--- config.mk ---
export PLATFORM = ihp-sg13g2
export DESIGN_NAME = alu_operand_sequencer
export DESIGN_NICKNAME = d
export VERILOG_FILES = /design/src/rtl/alu_pkg.sv /design/src/rtl/rise_detect.sv /design/src/rtl/alu_operand_sequencer.sv
export SDC_FILE = /design/constraint.sdc
export NUM_CORES = 1
export LEC_CHECK = 0
export BUFFER_PORTS_ARGS = -buffer_cell sg13g2_buf_1
export CORE_ASPECT_RATIO = 0.7
export CORE_UTILIZATION = 30
export CTS_CLUSTER_SIZE = 7
export DETAILED_ROUTE_END_ITERATION = 16
export RECOVER_POWER = 50
export SKIP_LAST_GASP = 1
export SYNTH_ARGS = -nofsm -noshare
export SYNTH_HDL_FRONTEND = slang
export SYNTH_SLANG_ARGS = --single-unit
export TNS_END_PERCENT = 20
--- constraint.sdc ---
create_clock -name clk -period 1.2 [get_ports clk]
set_input_delay 0.24 -clock clk [delete_from_list [all_inputs] [get_ports clk]]
set_output_delay 0.24 -clock clk [all_outputs]
set_load 0.01 [all_outputs]
--- src/rtl/alu_pkg.sv ---
`default_nettype none
// ============================================================================
// Module   : alu_pkg
// Brief    : Shared opcode, state and flag-index definitions for the ALU
//            operand sequencer.
// Revision : 1.0 - initial release
// ============================================================================
package alu_pkg;

  // ALU opcodes; anything above ALU_OP_MAX is rejected by the sequencer
  localparam logic [3:0] ALU_ADD    = 4'd0;
  localparam logic [3:0] ALU_SUB    = 4'd1;
  localparam logic [3:0] ALU_AND    = 4'd2;
  localparam logic [3:0] ALU_OR     = 4'd3;
  localparam logic [3:0] ALU_NOT    = 4'd4;
  localparam logic [3:0] ALU_XOR    = 4'd5;
  localparam logic [3:0] ALU_OP_MAX = ALU_XOR;

  // Bit positions inside the captured flag word {N,Z,C,V}
  localparam int FLAG_V = 0;
  localparam int FLAG_C = 1;
  localparam int FLAG_Z = 2;
  localparam int FLAG_N = 3;

  // Sequencer states; encoding is exported on the LED port
  typedef enum logic [2:0] {
    LOAD_A  = 3'd0,
    LOAD_B  = 3'd1,
    LOAD_OP = 3'd2,
    EXEC    = 3'd3,
    HOLD    = 3'd4
  } state_t;

  // True when the opcode is one the ALU implements
  function automatic logic op_is_legal(input logic [3:0] op);
    return (op <= ALU_OP_MAX);
  endfunction

endpackage
`default_nettype wire

--- src/rtl/rise_detect.sv ---
`default_nettype none
// ============================================================================
// Module   : rise_detect
// Brief    : Single-flop rising-edge detector with a configurable reset value.
//            Resetting to 1 suppresses a pulse for a level held through reset.
// Revision : 1.0 - initial release
// ============================================================================
module rise_detect #(
  parameter logic RST_VAL = 1'b1
) (
  input  logic clk,
  input  logic rst_n,
  input  logic i_level,
  output logic o_pulse
);

  logic r_level_q;

  // Remember the previous level of the input
  always_ff @(posedge clk or negedge rst_n) begin
    if (!rst_n) begin
      r_level_q <= RST_VAL;
    end else begin
      r_level_q <= i_level;
    end
  end

  assign o_pulse = i_level & ~r_level_q;

endmodule
`default_nettype wire

--- src/rtl/alu_operand_sequencer.sv ---
`default_nettype none
// ============================================================================
// Module   : alu_operand_sequencer
// Brief    : Loads A, B and opcode/carry-in from the switch bus over successive
//            enter presses, runs one ALU execute cycle, captures result and
//            flags, and supports chaining the result back in as the next A.
//            NBits must be at least 5 (cin lives in data_in[4]).
// Revision : 1.0 - initial release
// ============================================================================
module alu_operand_sequencer
  import alu_pkg::*;
#(
  parameter int NBits = 8
) (
  input  logic             clk,
  input  logic             rst_n,
  input  logic [NBits-1:0] data_in,
  input  logic             enter,
  input  logic             clear,
  output logic [NBits-1:0] alu_a,
  output logic [NBits-1:0] alu_b,
  output logic [3:0]       alu_sel,
  output logic             alu_cin,
  input  logic [NBits-1:0] alu_result,
  input  logic             alu_zero,
  input  logic             alu_negative,
  input  logic             alu_carry,
  input  logic             alu_overflow,
  output logic [NBits-1:0] res_q,
  output logic [3:0]       flags_q,
  output logic             res_valid,
  output logic             op_err,
  output logic [7:0]       op_count,
  output logic [2:0]       state_o
);

  logic             w_enter_pulse;
  logic [3:0]       w_flags;

  state_t           r_state;
  logic [NBits-1:0] r_alu_a;
  logic [NBits-1:0] r_alu_b;
  logic [3:0]       r_alu_sel;
  logic             r_alu_cin;
  logic [NBits-1:0] r_res_q;
  logic [3:0]       r_flags_q;
  logic             r_res_valid;
  logic             r_op_err;
  logic [7:0]       r_op_count;

  // Reset value 1 so a button held through reset does not count as a press
  rise_detect #(
    .RST_VAL (1'b1)
  ) u_enter_edge (
    .clk     (clk),
    .rst_n   (rst_n),
    .i_level (enter),
    .o_pulse (w_enter_pulse)
  );

  always_comb begin
    w_flags         = 4'b0000;
    w_flags[FLAG_N] = alu_negative;
    w_flags[FLAG_Z] = alu_zero;
    w_flags[FLAG_C] = alu_carry;
    w_flags[FLAG_V] = alu_overflow;
  end

  // Operand-capture state machine with registered ALU drive and result outputs
  always_ff @(posedge clk or negedge rst_n) begin
    if (!rst_n) begin
      r_state     <= LOAD_A;
      r_alu_a     <= '0;
      r_alu_b     <= '0;
      r_alu_sel   <= 4'd0;
      r_alu_cin   <= 1'b0;
      r_res_q     <= '0;
      r_flags_q   <= 4'd0;
      r_res_valid <= 1'b0;
      r_op_err    <= 1'b0;
      r_op_count  <= 8'd0;
    end else begin
      r_op_err <= 1'b0;
      if (clear) begin
        // Abort wins over any press in the same cycle; op_count survives
        r_state     <= LOAD_A;
        r_alu_a     <= '0;
        r_alu_b     <= '0;
        r_alu_sel   <= 4'd0;
        r_alu_cin   <= 1'b0;
        r_res_q     <= '0;
        r_flags_q   <= 4'd0;
        r_res_valid <= 1'b0;
      end else begin
        case (r_state)
          LOAD_A: begin
            if (w_enter_pulse) begin
              r_alu_a     <= data_in;
              r_res_valid <= 1'b0;
              r_state     <= LOAD_B;
            end
          end
          LOAD_B: begin
            if (w_enter_pulse) begin
              r_alu_b <= data_in;
              r_state <= LOAD_OP;
            end
          end
          LOAD_OP: begin
            if (w_enter_pulse) begin
              if (op_is_legal(data_in[3:0])) begin
                r_alu_sel <= data_in[3:0];
                r_alu_cin <= data_in[4];
                r_state   <= EXEC;
              end else begin
                r_op_err <= 1'b1;
              end
            end
          end
          EXEC: begin
            // Operands have been stable on the ALU for a full cycle here
            r_res_q     <= alu_result;
            r_flags_q   <= w_flags;
            r_res_valid <= 1'b1;
            r_op_count  <= r_op_count + 8'd1;
            r_state     <= HOLD;
          end
          HOLD: begin
            if (w_enter_pulse) begin
              r_alu_a     <= r_res_q;
              r_res_valid <= 1'b0;
              r_state     <= LOAD_B;
            end
          end
          default: begin
            r_state <= LOAD_A;
          end
        endcase
      end
    end
  end

  assign alu_a     = r_alu_a;
  assign alu_b     = r_alu_b;
  assign alu_sel   = r_alu_sel;
  assign alu_cin   = r_alu_cin;
  assign res_q     = r_res_q;
  assign flags_q   = r_flags_q;
  assign res_valid = r_res_valid;
  assign op_err    = r_op_err;
  assign op_count  = r_op_count;
  assign state_o   = r_state;

endmodule
`default_nettype wire

==> results of run 1 <==
==> sequential cells by signal, indices dropped and copies added (netlist names) <==
| signal | count |
|---|---|
| alu_b | 8 |
| op_err | 1 |
| op_count | 8 |
| state_o | 3 |
| res_valid | 1 |
| alu_a | 8 |
| alu_cin | 1 |
| flags_q | 4 |
| u_enter_edge.r_level_q | 1 |
| alu_sel | 4 |
| res_q | 8 |
==> cells in the mapped netlist, drive strengths merged, types with 3 or more instances <==
cell type | count | area share (%)
nand4 | 3 | 0.88
inv | 14 | 2.1
a21oi | 23 | 5.8
xnor2 | 5 | 2.0
and3 | 9 | 3.1
dfrbpq | 47 | 62
buf | 7 | 2.1
nand2b | 15 | 3.7
or2 | 3 | 0.74
nor3 | 4 | 1.4
nor2 | 5 | 1.2
a22oi | 13 | 3.8
o21ai | 9 | 2.2
xor2 | 3 | 1.2
nand2 | 24 | 4.7
==> cell families after synthesis <==
logic type      Yosys count
xor+xnor                  8
compound gates           46
buf+inv                  21
flops                    47
simple gates             71
==> how the worst max path moves through the flow <==
stage	start	slack, ps	cells past startpoint	to
3_3_place_gp	enter	110	6	alu_sel[0]
4_1_cts	state_o[0]	120	6	alu_sel[2]
3_5_place_dp	enter	60	6	alu_sel[2]
6_report	state_o[0]	130	6	alu_sel[2]
5_1_grt	state_o[0]	10	6	alu_sel[1]
2_1_floorplan	state_o[1]	180	4	op_count[3]
==> report_power, final <==
part	total [mW]	internal, mW	switching [mW]
registers	2.18	2.16	0.0204
clock network	0.598	0.278	0.320
logic	0.158	0.0585	0.0999
==> layout make-up <==
type / count / share of cell area (%)
clock buffers: 9 / 2.92
inverters: 14 / 1.70
multi-input cells: 125 / 27.7
flip-flops and latches: 47 / 51.4
clock inverters: 1 / 0.122
repair buffers: 97 / 16.2
==> layer usage <==
layer	wire (um)	share of wire (%)	track usage, %
Metal5	0	0	0
Metal3	3790	50	8.72
Metal4	30	0.40	0
Metal2	3740	49	11.6
==> critical path: cells and delay by family, from the launching register on <==
family | cells | cell delay, ps
AO/OA/AOI/OAI | 1 | 60
flip-flops | 1 | 180
buffers and inverters | 2 | 290
AND/OR/NAND/NOR | 3 | 440
==> through the flow <==
| stage | power (mW) | worst slack (ps) |
|---|---|---|
| floorplan | 2.28 | 182 |
| global placement | 2.37 | 113 |
| detailed placement | 2.38 | 62.0 |
| CTS | 2.97 | 122 |
| global route | 3.05 | 11.2 |
| finish | 2.94 | 127 |
==> flow_metrics.env, run 1 <==
export IMPL_status="complete, no violations"
export IMPL_worstSetupPathType="reg2reg"
export IMPL_hold_slack_ps=140
export IMPL_rrSetupSlack_ps=130
export IMPL_startpoint_type="flop"
export IMPL_antenna_found_initial=0
export IMPL_drc_errors=0
export IMPL_p_leak_nw=483
export IMPL_initial_core_util_pct=30.8
export IMPL_final_util_pct=37.4
export IMPL_cts_root_buffer="buf_4"
export IMPL_hp_start="enter"
export IMPL_seq_area_frac_synth_pct=62.3
export IMPL_ctsHtreeMaxLevel=3
export IMPL_postPlaceCellArea_um2=4360
export IMPL_drv_fanout=0
export IMPL_mostFrequentLayoutCells="94 x buf_1, 47 x dfrbpq_1, 24 x nand2_1"
export IMPL_cp_arrival_ps=1190
export IMPL_min_period_ps=1070
export IMPL_stdcell_count=293
export IMPL_synth_nets=217
export IMPL_fmax_mhz=932
export IMPL_firstDrtPassIters=4
export IMPL_postLayoutCellArea_um2=4480
export IMPL_coreArea_um2=12000
export IMPL_cts_buffer_depth=2
export IMPL_grt_pass1_vias=1761
export IMPL_cts_num_sinks=47
export IMPL_postCtsSetupBuffers=0
export IMPL_cts_buffers=9
export IMPL_setup_viol=0
export IMPL_num_fill_cells=771
export IMPL_drt_wl_total_mm=7.56
export IMPL_rows=24
export IMPL_r2r_start="state_o[0]"
export IMPL_grt_use_total_pct=5.00
export IMPL_synth_comb_area_leader="simple AND/OR/NAND/NOR gates"
export IMPL_final_nets=318
export IMPL_syn_area_um2=3690
export IMPL_die_area_um2=21400
export IMPL_cts_tree="built"
export IMPL_path_cells="buf_1 > nand2b_1 > nor4_2 > buf_1 > nand2b_1 > a21oi_1"
export IMPL_ys_flop_type="dfrbpq_1"
export IMPL_grt_pass1_wl_mm=11.5
export IMPL_overflow=0
export IMPL_ctsResizeCount=0
export IMPL_die_w_um=168
export IMPL_r2r_end="alu_sel[2]"
export IMPL_p_per_area_nw_per_um2=657
export IMPL_n_antenna_cell=0
export IMPL_clkTransAtPathRegs_ps=50
export IMPL_synth_seq_cells=47
export IMPL_dp_hpwl_mm=6.28
export IMPL_crit_path_top_delay_cell="nor4_2"
export IMPL_crit_fanout=7
export IMPL_syn_avg_cell_area_um2=19.1
export IMPL_drive_gt1_share_pct=6.14
export IMPL_r2r_cells=6
export IMPL_routed_via_density=5.60
export IMPL_synth_warnings=1
export IMPL_irDropWorstVdd_mv=3.65
export IMPL_skew_ps=6.96
export IMPL_final_common_cell="buf_1"
export IMPL_cpPeakStageDelay_ps=190
export IMPL_clk_latency_ps=230
export IMPL_vias=1642
export IMPL_wl_per_cell_um=25.8
export IMPL_finalCritPeriodShare_pct=89.5
export IMPL_fin_setup_tns_ps=0
export IMPL_synth_xor_area_share_pct=3.14
export IMPL_hold_end="u_enter_edge.r_level_q"
export IMPL_tightest_slew_ps=247
export IMPL_chipHeight_um=128
export IMPL_rsz0062_at_grt="no"
export IMPL_detail_route_antenna_nets=0
export IMPL_area_growth_pct=21.2
export IMPL_ctsHoldBuffers=0
export IMPL_crit_path_end_kind="flop"
export IMPL_grt_max_degree=9
export IMPL_cap_violations=0
export IMPL_synth_compound_area_share_pct=12.2
export IMPL_ios=70
export IMPL_yosys_area_share_simple_pct=18.2
export IMPL_taps=0
export IMPL_hold_class="in2reg"
export IMPL_multi_input_area_um2=1240
export IMPL_final_max_slew_violation_count=0
export IMPL_seqCellArea_um2=2300
export IMPL_synth_mux_area_share_pct=0
export IMPL_min_delay_path_depth=2
export IMPL_synth_cell_types=28
export IMPL_drt_iter0_drc=58
export IMPL_hold_viol_final=0
export IMPL_required_ps=1310
export IMPL_gp_congestion=0.511
export IMPL_portBuffers=69
export IMPL_max_slew_margin_pct=90.1
export IMPL_syn_inst=193
export IMPL_place_inst=283
(Power assumes the default switching activity.)
==> run 2, diff against run 1 <==
--- a/config.mk
+++ b/config.mk
@@ -14,5 +14,6 @@
 export SKIP_LAST_GASP = 1
 export SYNTH_ARGS = -nofsm -noshare
 export SYNTH_HDL_FRONTEND = slang
+export SYNTH_HIERARCHICAL = 1
 export SYNTH_SLANG_ARGS = --single-unit
 export TNS_END_PERCENT = 20
==> flow_metrics.env, run 2 <==
export IMPL_clkTransAtPathRegs_ps=40
export IMPL_die_w_um=167
export IMPL_p_seq_share_pct=73.7
export IMPL_portBuffers=69
export IMPL_ctsHtreeMaxLevel=3
export IMPL_fin_total_pwr_mw=2.96
export IMPL_dr_wl_metal4_um=7
export IMPL_fin_setup_tns_ps=0
export IMPL_synth_cell_types=23
export IMPL_vias=1543
export IMPL_rows=24
export IMPL_grtUsagemetal4_pct=0
export IMPL_finalCritPeriodShare_pct=88.4
export IMPL_r2r_cells=6
export IMPL_max_slew_margin_pct=90.9
export IMPL_n_antenna_cell=0
export IMPL_antenna_found_initial=0
export IMPL_clk_latency_ps=230
export IMPL_firstDrtPassIters=4
export IMPL_overflow=0
export IMPL_cts_root_buffer="buf_4"
export IMPL_drt_iter0_drc=63
export IMPL_gp_congestion=0.530
export IMPL_fmax_mhz=943
export IMPL_syn_area_um2=3660
export IMPL_chipHeight_um=127
export IMPL_synth_most_common_cell="dfrbpq_1"
export IMPL_mostFrequentLayoutCells="95 x buf_1, 47 x dfrbpq_1, 24 x inv_1"
export IMPL_worstSetupPathType="reg2reg"
export IMPL_comb_power_share_pct=5.4
export IMPL_required_ps=1320
export IMPL_routed_via_density=5.38
export IMPL_detail_route_antenna_nets=0
export IMPL_seq_area_frac_synth_pct=63.0
export IMPL_synthTopCellsByArea="dfrbpq_1 63%, a22oi_1 6.2%, mux2_1 6.0%, nand2_1 4.2%, a21oi_1 3.5%"
export IMPL_ys_flop_type="dfrbpq_1"
export IMPL_min_period_ps=1060
export IMPL_rsz0062_at_grt="no"
export IMPL_synth_warnings=4
export IMPL_final_util_pct=37.3
export IMPL_cts_buffer_depth=2
export IMPL_p_per_area_nw_per_um2=665
export IMPL_rrSetupSlack_ps=140
export IMPL_final_common_cell="buf_1"
export IMPL_grt_pass1_wl_mm=11.7
export IMPL_synth_largest_area_cell="dfrbpq_1"
export IMPL_cts_num_sinks=47
export IMPL_synth_top_area_share_pct=63.0
export IMPL_dp_hpwl_mm=6.16
export IMPL_skew_ps=2.68
export IMPL_r2r_start="state_o[2]"
export IMPL_p_clk_share_pct=20.8
export IMPL_synth_top_cells_by_count="47 x dfrbpq_1, 23 x inv_1, 21 x a22oi_1, 21 x nand2_1, 14 x a21oi_1"
export IMPL_cp_arrival_ps=1180
export IMPL_irDropWorstVdd_mv=4.87
export IMPL_final_max_slew_violation_count=0
export IMPL_hold_viol_final=0
export IMPL_wl_per_cell_um=26.7
export IMPL_taps=0
export IMPL_use_metal2_pct=12.4
export IMPL_grt_max_degree=9
export IMPL_synth_nets=209
export IMPL_sw_frac_of_total_pct=15.5
export IMPL_power_switching_mw=0.460
export IMPL_final_nets=312
export IMPL_hold_end="u_enter_edge/r_level_q"
export IMPL_p_int_mw=2.50
export IMPL_gr_usage_metal3_pct=8.88
export IMPL_ios=70
export IMPL_status="complete, no violations"
export IMPL_grt_busiest_layer="Metal2"
export IMPL_drive_gt1_share_pct=5.57
export IMPL_crit_path_end_kind="flop"
export IMPL_die_area_um2=21300
export IMPL_startpoint_type="flop"
export IMPL_hold_class="in2reg"
export IMPL_cts_buffers=9
export IMPL_min_delay_path_depth=2
export IMPL_grt_use_total_pct=5.20
export IMPL_drt_wl_total_mm=7.67
export IMPL_drv_fanout=0
export IMPL_syn_avg_cell_area_um2=19.8
export IMPL_initial_core_util_pct=30.7
export IMPL_area_growth_pct=21.8
export IMPL_tightest_slew_ps=228
export IMPL_metal3_length_mm=3.81
export IMPL_setup_viol=0
export IMPL_syn_inst=185
export IMPL_r2r_end="alu_a[3]"
export IMPL_drc_errors=0
export IMPL_cap_violations=0
export IMPL_grt_pass1_vias=1741
export IMPL_crit_fanout=8
export IMPL_p_leak_nw=475
export IMPL_drt_metal2_wl_mm=3.85
export IMPL_cts_tree="built"
export IMPL_synth_seq_cells=47
export IMPL_hp_start="enter"
export IMPL_coreArea_um2=11900
==> run 2: changes by cell type after synthesis, sizes merged, moves of 8 or more <==
| cell | delta |
|---|---|
| a21oi | -9 |
| a22oi | +8 |
| and3 | -8 |
| inv | +9 |
| mux2 | +12 |
| nand2b | -14 |
| nor2b | +10 |
| o21ai | -8 |
==> run 2: worst max-delay path by stage <==
stage	slack, ps	from	to
2_1_floorplan	160	enter	alu_cin
3_3_place_gp	60	enter	alu_cin
3_5_place_dp	10	enter	alu_sel[2]
4_1_cts	60	state_o[0]	res_q[5]
5_1_grt	20	state_o[2]	alu_a[6]
6_report	140	state_o[2]	alu_a[3]
==> run 2: layout make-up <==
cell class | count | area, um^2
fillers | 792 | 7480
repair buffers | 99 | 731
flip-flops and latches | 47 | 2300
multi-input cells | 108 | 1160
clock buffers | 9 | 131
clock inverters | 1 | 5.44
inverters | 23 | 125
==> run 2: power groups by stage <==
| stage | combinational [mW] | sequential [mW] | clock, mW |
|---|---|---|---|
| after floorplan | 0.0572 | 2.22 | 0 |
| after global placement | 0.165 | 2.21 | 0 |
| after detailed placement | 0.168 | 2.21 | 0 |
| after CTS | 0.168 | 2.18 | 0.637 |
| after global routing | 0.183 | 2.19 | 0.694 |
| final | 0.161 | 2.18 | 0.618 |
==> run 2: worst max-delay path, cell delays in order, from the launching register on <==
cell,delay (ps)
dfrbpq_1,200
buf_1,110
nor2b_1,140
buf_2,180
mux2_1,190
a22oi_1,70
inv_1,50
==> run 2: repair_timing <==
item | 4_1_cts | 5_1_grt
setup buffers | 0 | 3
endpoints found under the setup margin | 0 | 9
hold buffers | 0 | 0
resized for setup | 0 | 0
==> run 2: metal layers <==
layer | up-vias | share of wire [%]
Metal5 | - | 0
Metal4 | 0 | 0.091
Metal3 | 4 | 50
Metal2 | 669 | 50
Metal1 | 870 | -
==> run 2: per-stage QoR <==
stage | instances | hold slack, ps | instance area, um^2 | worst slack [ps]
after global placement | 274 | 271 | 4310 | 59.3
final | 287 | 128 | 4460 | 139
after CTS | 284 | 115 | 4450 | 57.1
after global routing | 287 | 110 | 4460 | 15.1
after floorplan | 185 | 286 | 3660 | 156
after detailed placement | 274 | 276 | 4310 | 12.8
==> run 2: logic make-up after synthesis <==
family / after synthesis / synth area share (%)
AOI/OAI and AO/OA: 36 / 9.95
xor gates and xnor gates: 8 / 3.18
buffers and inverters: 30 / 5.31
DFF: 47 / 63.0
muxes: 12 / 5.95
and+or+nand+nor: 52 / 12.7
==> run 3, diff against run 2 <==
--- a/config.mk
+++ b/config.mk
@@ -11,6 +11,7 @@
 export CTS_CLUSTER_SIZE = 7
 export DETAILED_ROUTE_END_ITERATION = 16
 export RECOVER_POWER = 50
+export REMOVE_ABC_BUFFERS = 1
 export SKIP_LAST_GASP = 1
 export SYNTH_ARGS = -nofsm -noshare
 export SYNTH_HDL_FRONTEND = slang
==> flow_metrics.env, run 3 (synthesis gave the netlist of run 2 again) <==
export IMPL_sw_frac_of_total_pct=15.3
export IMPL_postLayoutCellArea_um2=4440
export IMPL_p_leak_nw=483
export IMPL_p_clk_share_pct=20.6
export IMPL_irDropWorstVdd_mv=3.53
export IMPL_worstSetupPathType="reg2reg"
export IMPL_drt_wl_total_mm=7.84
export IMPL_skew_ps=7.95
export IMPL_crit_end="alu_cin"
export IMPL_grt_pass1_wl_mm=11.8
export IMPL_vias=1564
export IMPL_chipHeight_um=127
export IMPL_crit_path_top_delay_cell="dfrbpq_1"
export IMPL_final_max_slew_violation_count=0
export IMPL_max_slew_margin_pct=86.3
export IMPL_finalCritPeriodShare_pct=90.0
export IMPL_routed_via_density=5.53
export IMPL_taps=0
export IMPL_crit_path_end_kind="flop"
export IMPL_p_int_mw=2.50
export IMPL_overflow=0
export IMPL_path_common_cell="buf_1"
export IMPL_power_switching_mw=0.454
export IMPL_hold_viol_final=0
export IMPL_p_seq_share_pct=73.8
export IMPL_min_period_ps=1080
export IMPL_mostFrequentLayoutCells="91 x buf_1, 47 x dfrbpq_1, 24 x inv_1"
export IMPL_drv_fanout=0
export IMPL_cts_tree="built"
export IMPL_status="complete, no violations"
export IMPL_crit_cells=6
export IMPL_grt_pass1_vias=1699
export IMPL_fmax_mhz=926
export IMPL_wl_per_cell_um=27.7
export IMPL_crit_fanout=7
export IMPL_critPathLaunch="state_o[1]"
export IMPL_drt_iter0_drc=68
export IMPL_ios=70
export IMPL_r2r_start="state_o[1]"
export IMPL_path_cells="buf_1 > nor2b_2 > nand3_1 > buf_1 > mux2_1 > nor2b_1"
export IMPL_grt_max_degree=9
export IMPL_cap_violations=0
export IMPL_drive_gt1_share_pct=6.01
export IMPL_cpPeakStageDelay_ps=190
export IMPL_coreArea_um2=11900
export IMPL_clk_latency_ps=240
export IMPL_required_ps=1310
export IMPL_ctsResizeCount=0
export IMPL_grt_use_total_pct=5.23
export IMPL_fin_total_pwr_mw=2.96
export IMPL_ctsHoldBuffers=0
export IMPL_p_per_area_nw_per_um2=666
export IMPL_ctsHtreeMaxLevel=3
export IMPL_n_antenna_cell=0
export IMPL_final_common_cell="buf_1"
export IMPL_path_delay_family="simple AND/OR/NAND/NOR gates"
export IMPL_hold_class="in2reg"
export IMPL_r2r_end="alu_cin"
export IMPL_die_area_um2=21300
export IMPL_cts_buffer_depth=2
export IMPL_postPlaceCellArea_um2=4320
export IMPL_setup_viol=0
export IMPL_crit_buf_inv=2
export IMPL_postCtsSetupBuffers=0
export IMPL_cts_num_sinks=47
export IMPL_r2r_cells=6
export IMPL_cp_arrival_ps=1190
export IMPL_tightest_slew_ps=344
export IMPL_die_w_um=167
export IMPL_area_growth_pct=21.4
export IMPL_antenna_found_initial=0
export IMPL_clkTransAtPathRegs_ps=50
export IMPL_portBuffers=69
export IMPL_cts_root_buffer="buf_4"
export IMPL_gp_congestion=0.532
export IMPL_rrSetupSlack_ps=120
export IMPL_final_nets=308
export IMPL_comb_power_share_pct=5.6
export IMPL_initial_core_util_pct=30.7
export IMPL_dp_hpwl_mm=6.39
export IMPL_rows=24
export IMPL_startpoint_type="flop"
export IMPL_drc_errors=0
export IMPL_firstDrtPassIters=3
export IMPL_detail_route_antenna_nets=0
export IMPL_cts_buffers=9
==> run 3: worst min-delay path by stage <==
stage                     start                      to  slack, ps  depth (start not counted)
floorplan           op_count[7]             op_count[7]        290                          1
global placement    op_count[7]             op_count[7]        270                          1
detailed placement  op_count[7]             op_count[7]        280                          1
CTS                       enter  u_enter_edge/r_level_q        110                          2
global route              enter  u_enter_edge/r_level_q        110                          2
finish                    enter  u_enter_edge/r_level_q        120                          2
==> run 3: metrics by stage <==
| stage | hold WS (ps) | std cells | utilization (%) | setup slack, ps | setup TNS [ps] |
|---|---|---|---|---|---|
| final | 123 | 283 | 37.2 | 120 | 0 |
| after global routing | 107 | 283 | 37.2 | -25.9 | -45.5 |
| after CTS | 109 | 283 | 37.4 | 95.4 | 0 |
| after detailed placement | 277 | 273 | 36.2 | 24.5 | 0 |
| after global placement | 272 | 273 | 36.2 | 50.8 | 0 |
| after floorplan | 286 | 178 | - | 120 | 0 |
==> run 3: cell type report <==
cell class	count	area, um^2
Sequential cell	47	2300
Clock buffer	9	131
Clock inverter	1	5.44
Timing Repair Buffer	95	711
Fill cell	774	7490
Multi-Input combinational cell	108	1160
Inverter	23	125
==> run 3: worst reg2reg max path, delay by kind of cell, from the launching register on <==
kind / cells / stage delay (ps)
multiplexers: 1 / 150
flip-flops: 1 / 190
AND/OR/NAND/NOR: 3 / 330
buffers and inverters: 2 / 270
==> run 3: routing by layer <==
metal	wire length [um]	global-route usage (%)	up-vias
Metal3	3850	8.91	7
Metal5	0	0	-
Metal2	3930	12.5	695
Metal4	60	0	0
Metal1	-	-	862
==> run 3: power by group through the flow <==
stage / sequential [mW] / clock [mW] / combinational (mW)
after detailed placement: 2.21 / 0 / 0.173
after global placement: 2.21 / 0 / 0.170
after floorplan: 2.22 / 0 / 0.0509
final: 2.18 / 0.609 / 0.166
after CTS: 2.18 / 0.632 / 0.173
after global routing: 2.19 / 0.689 / 0.187
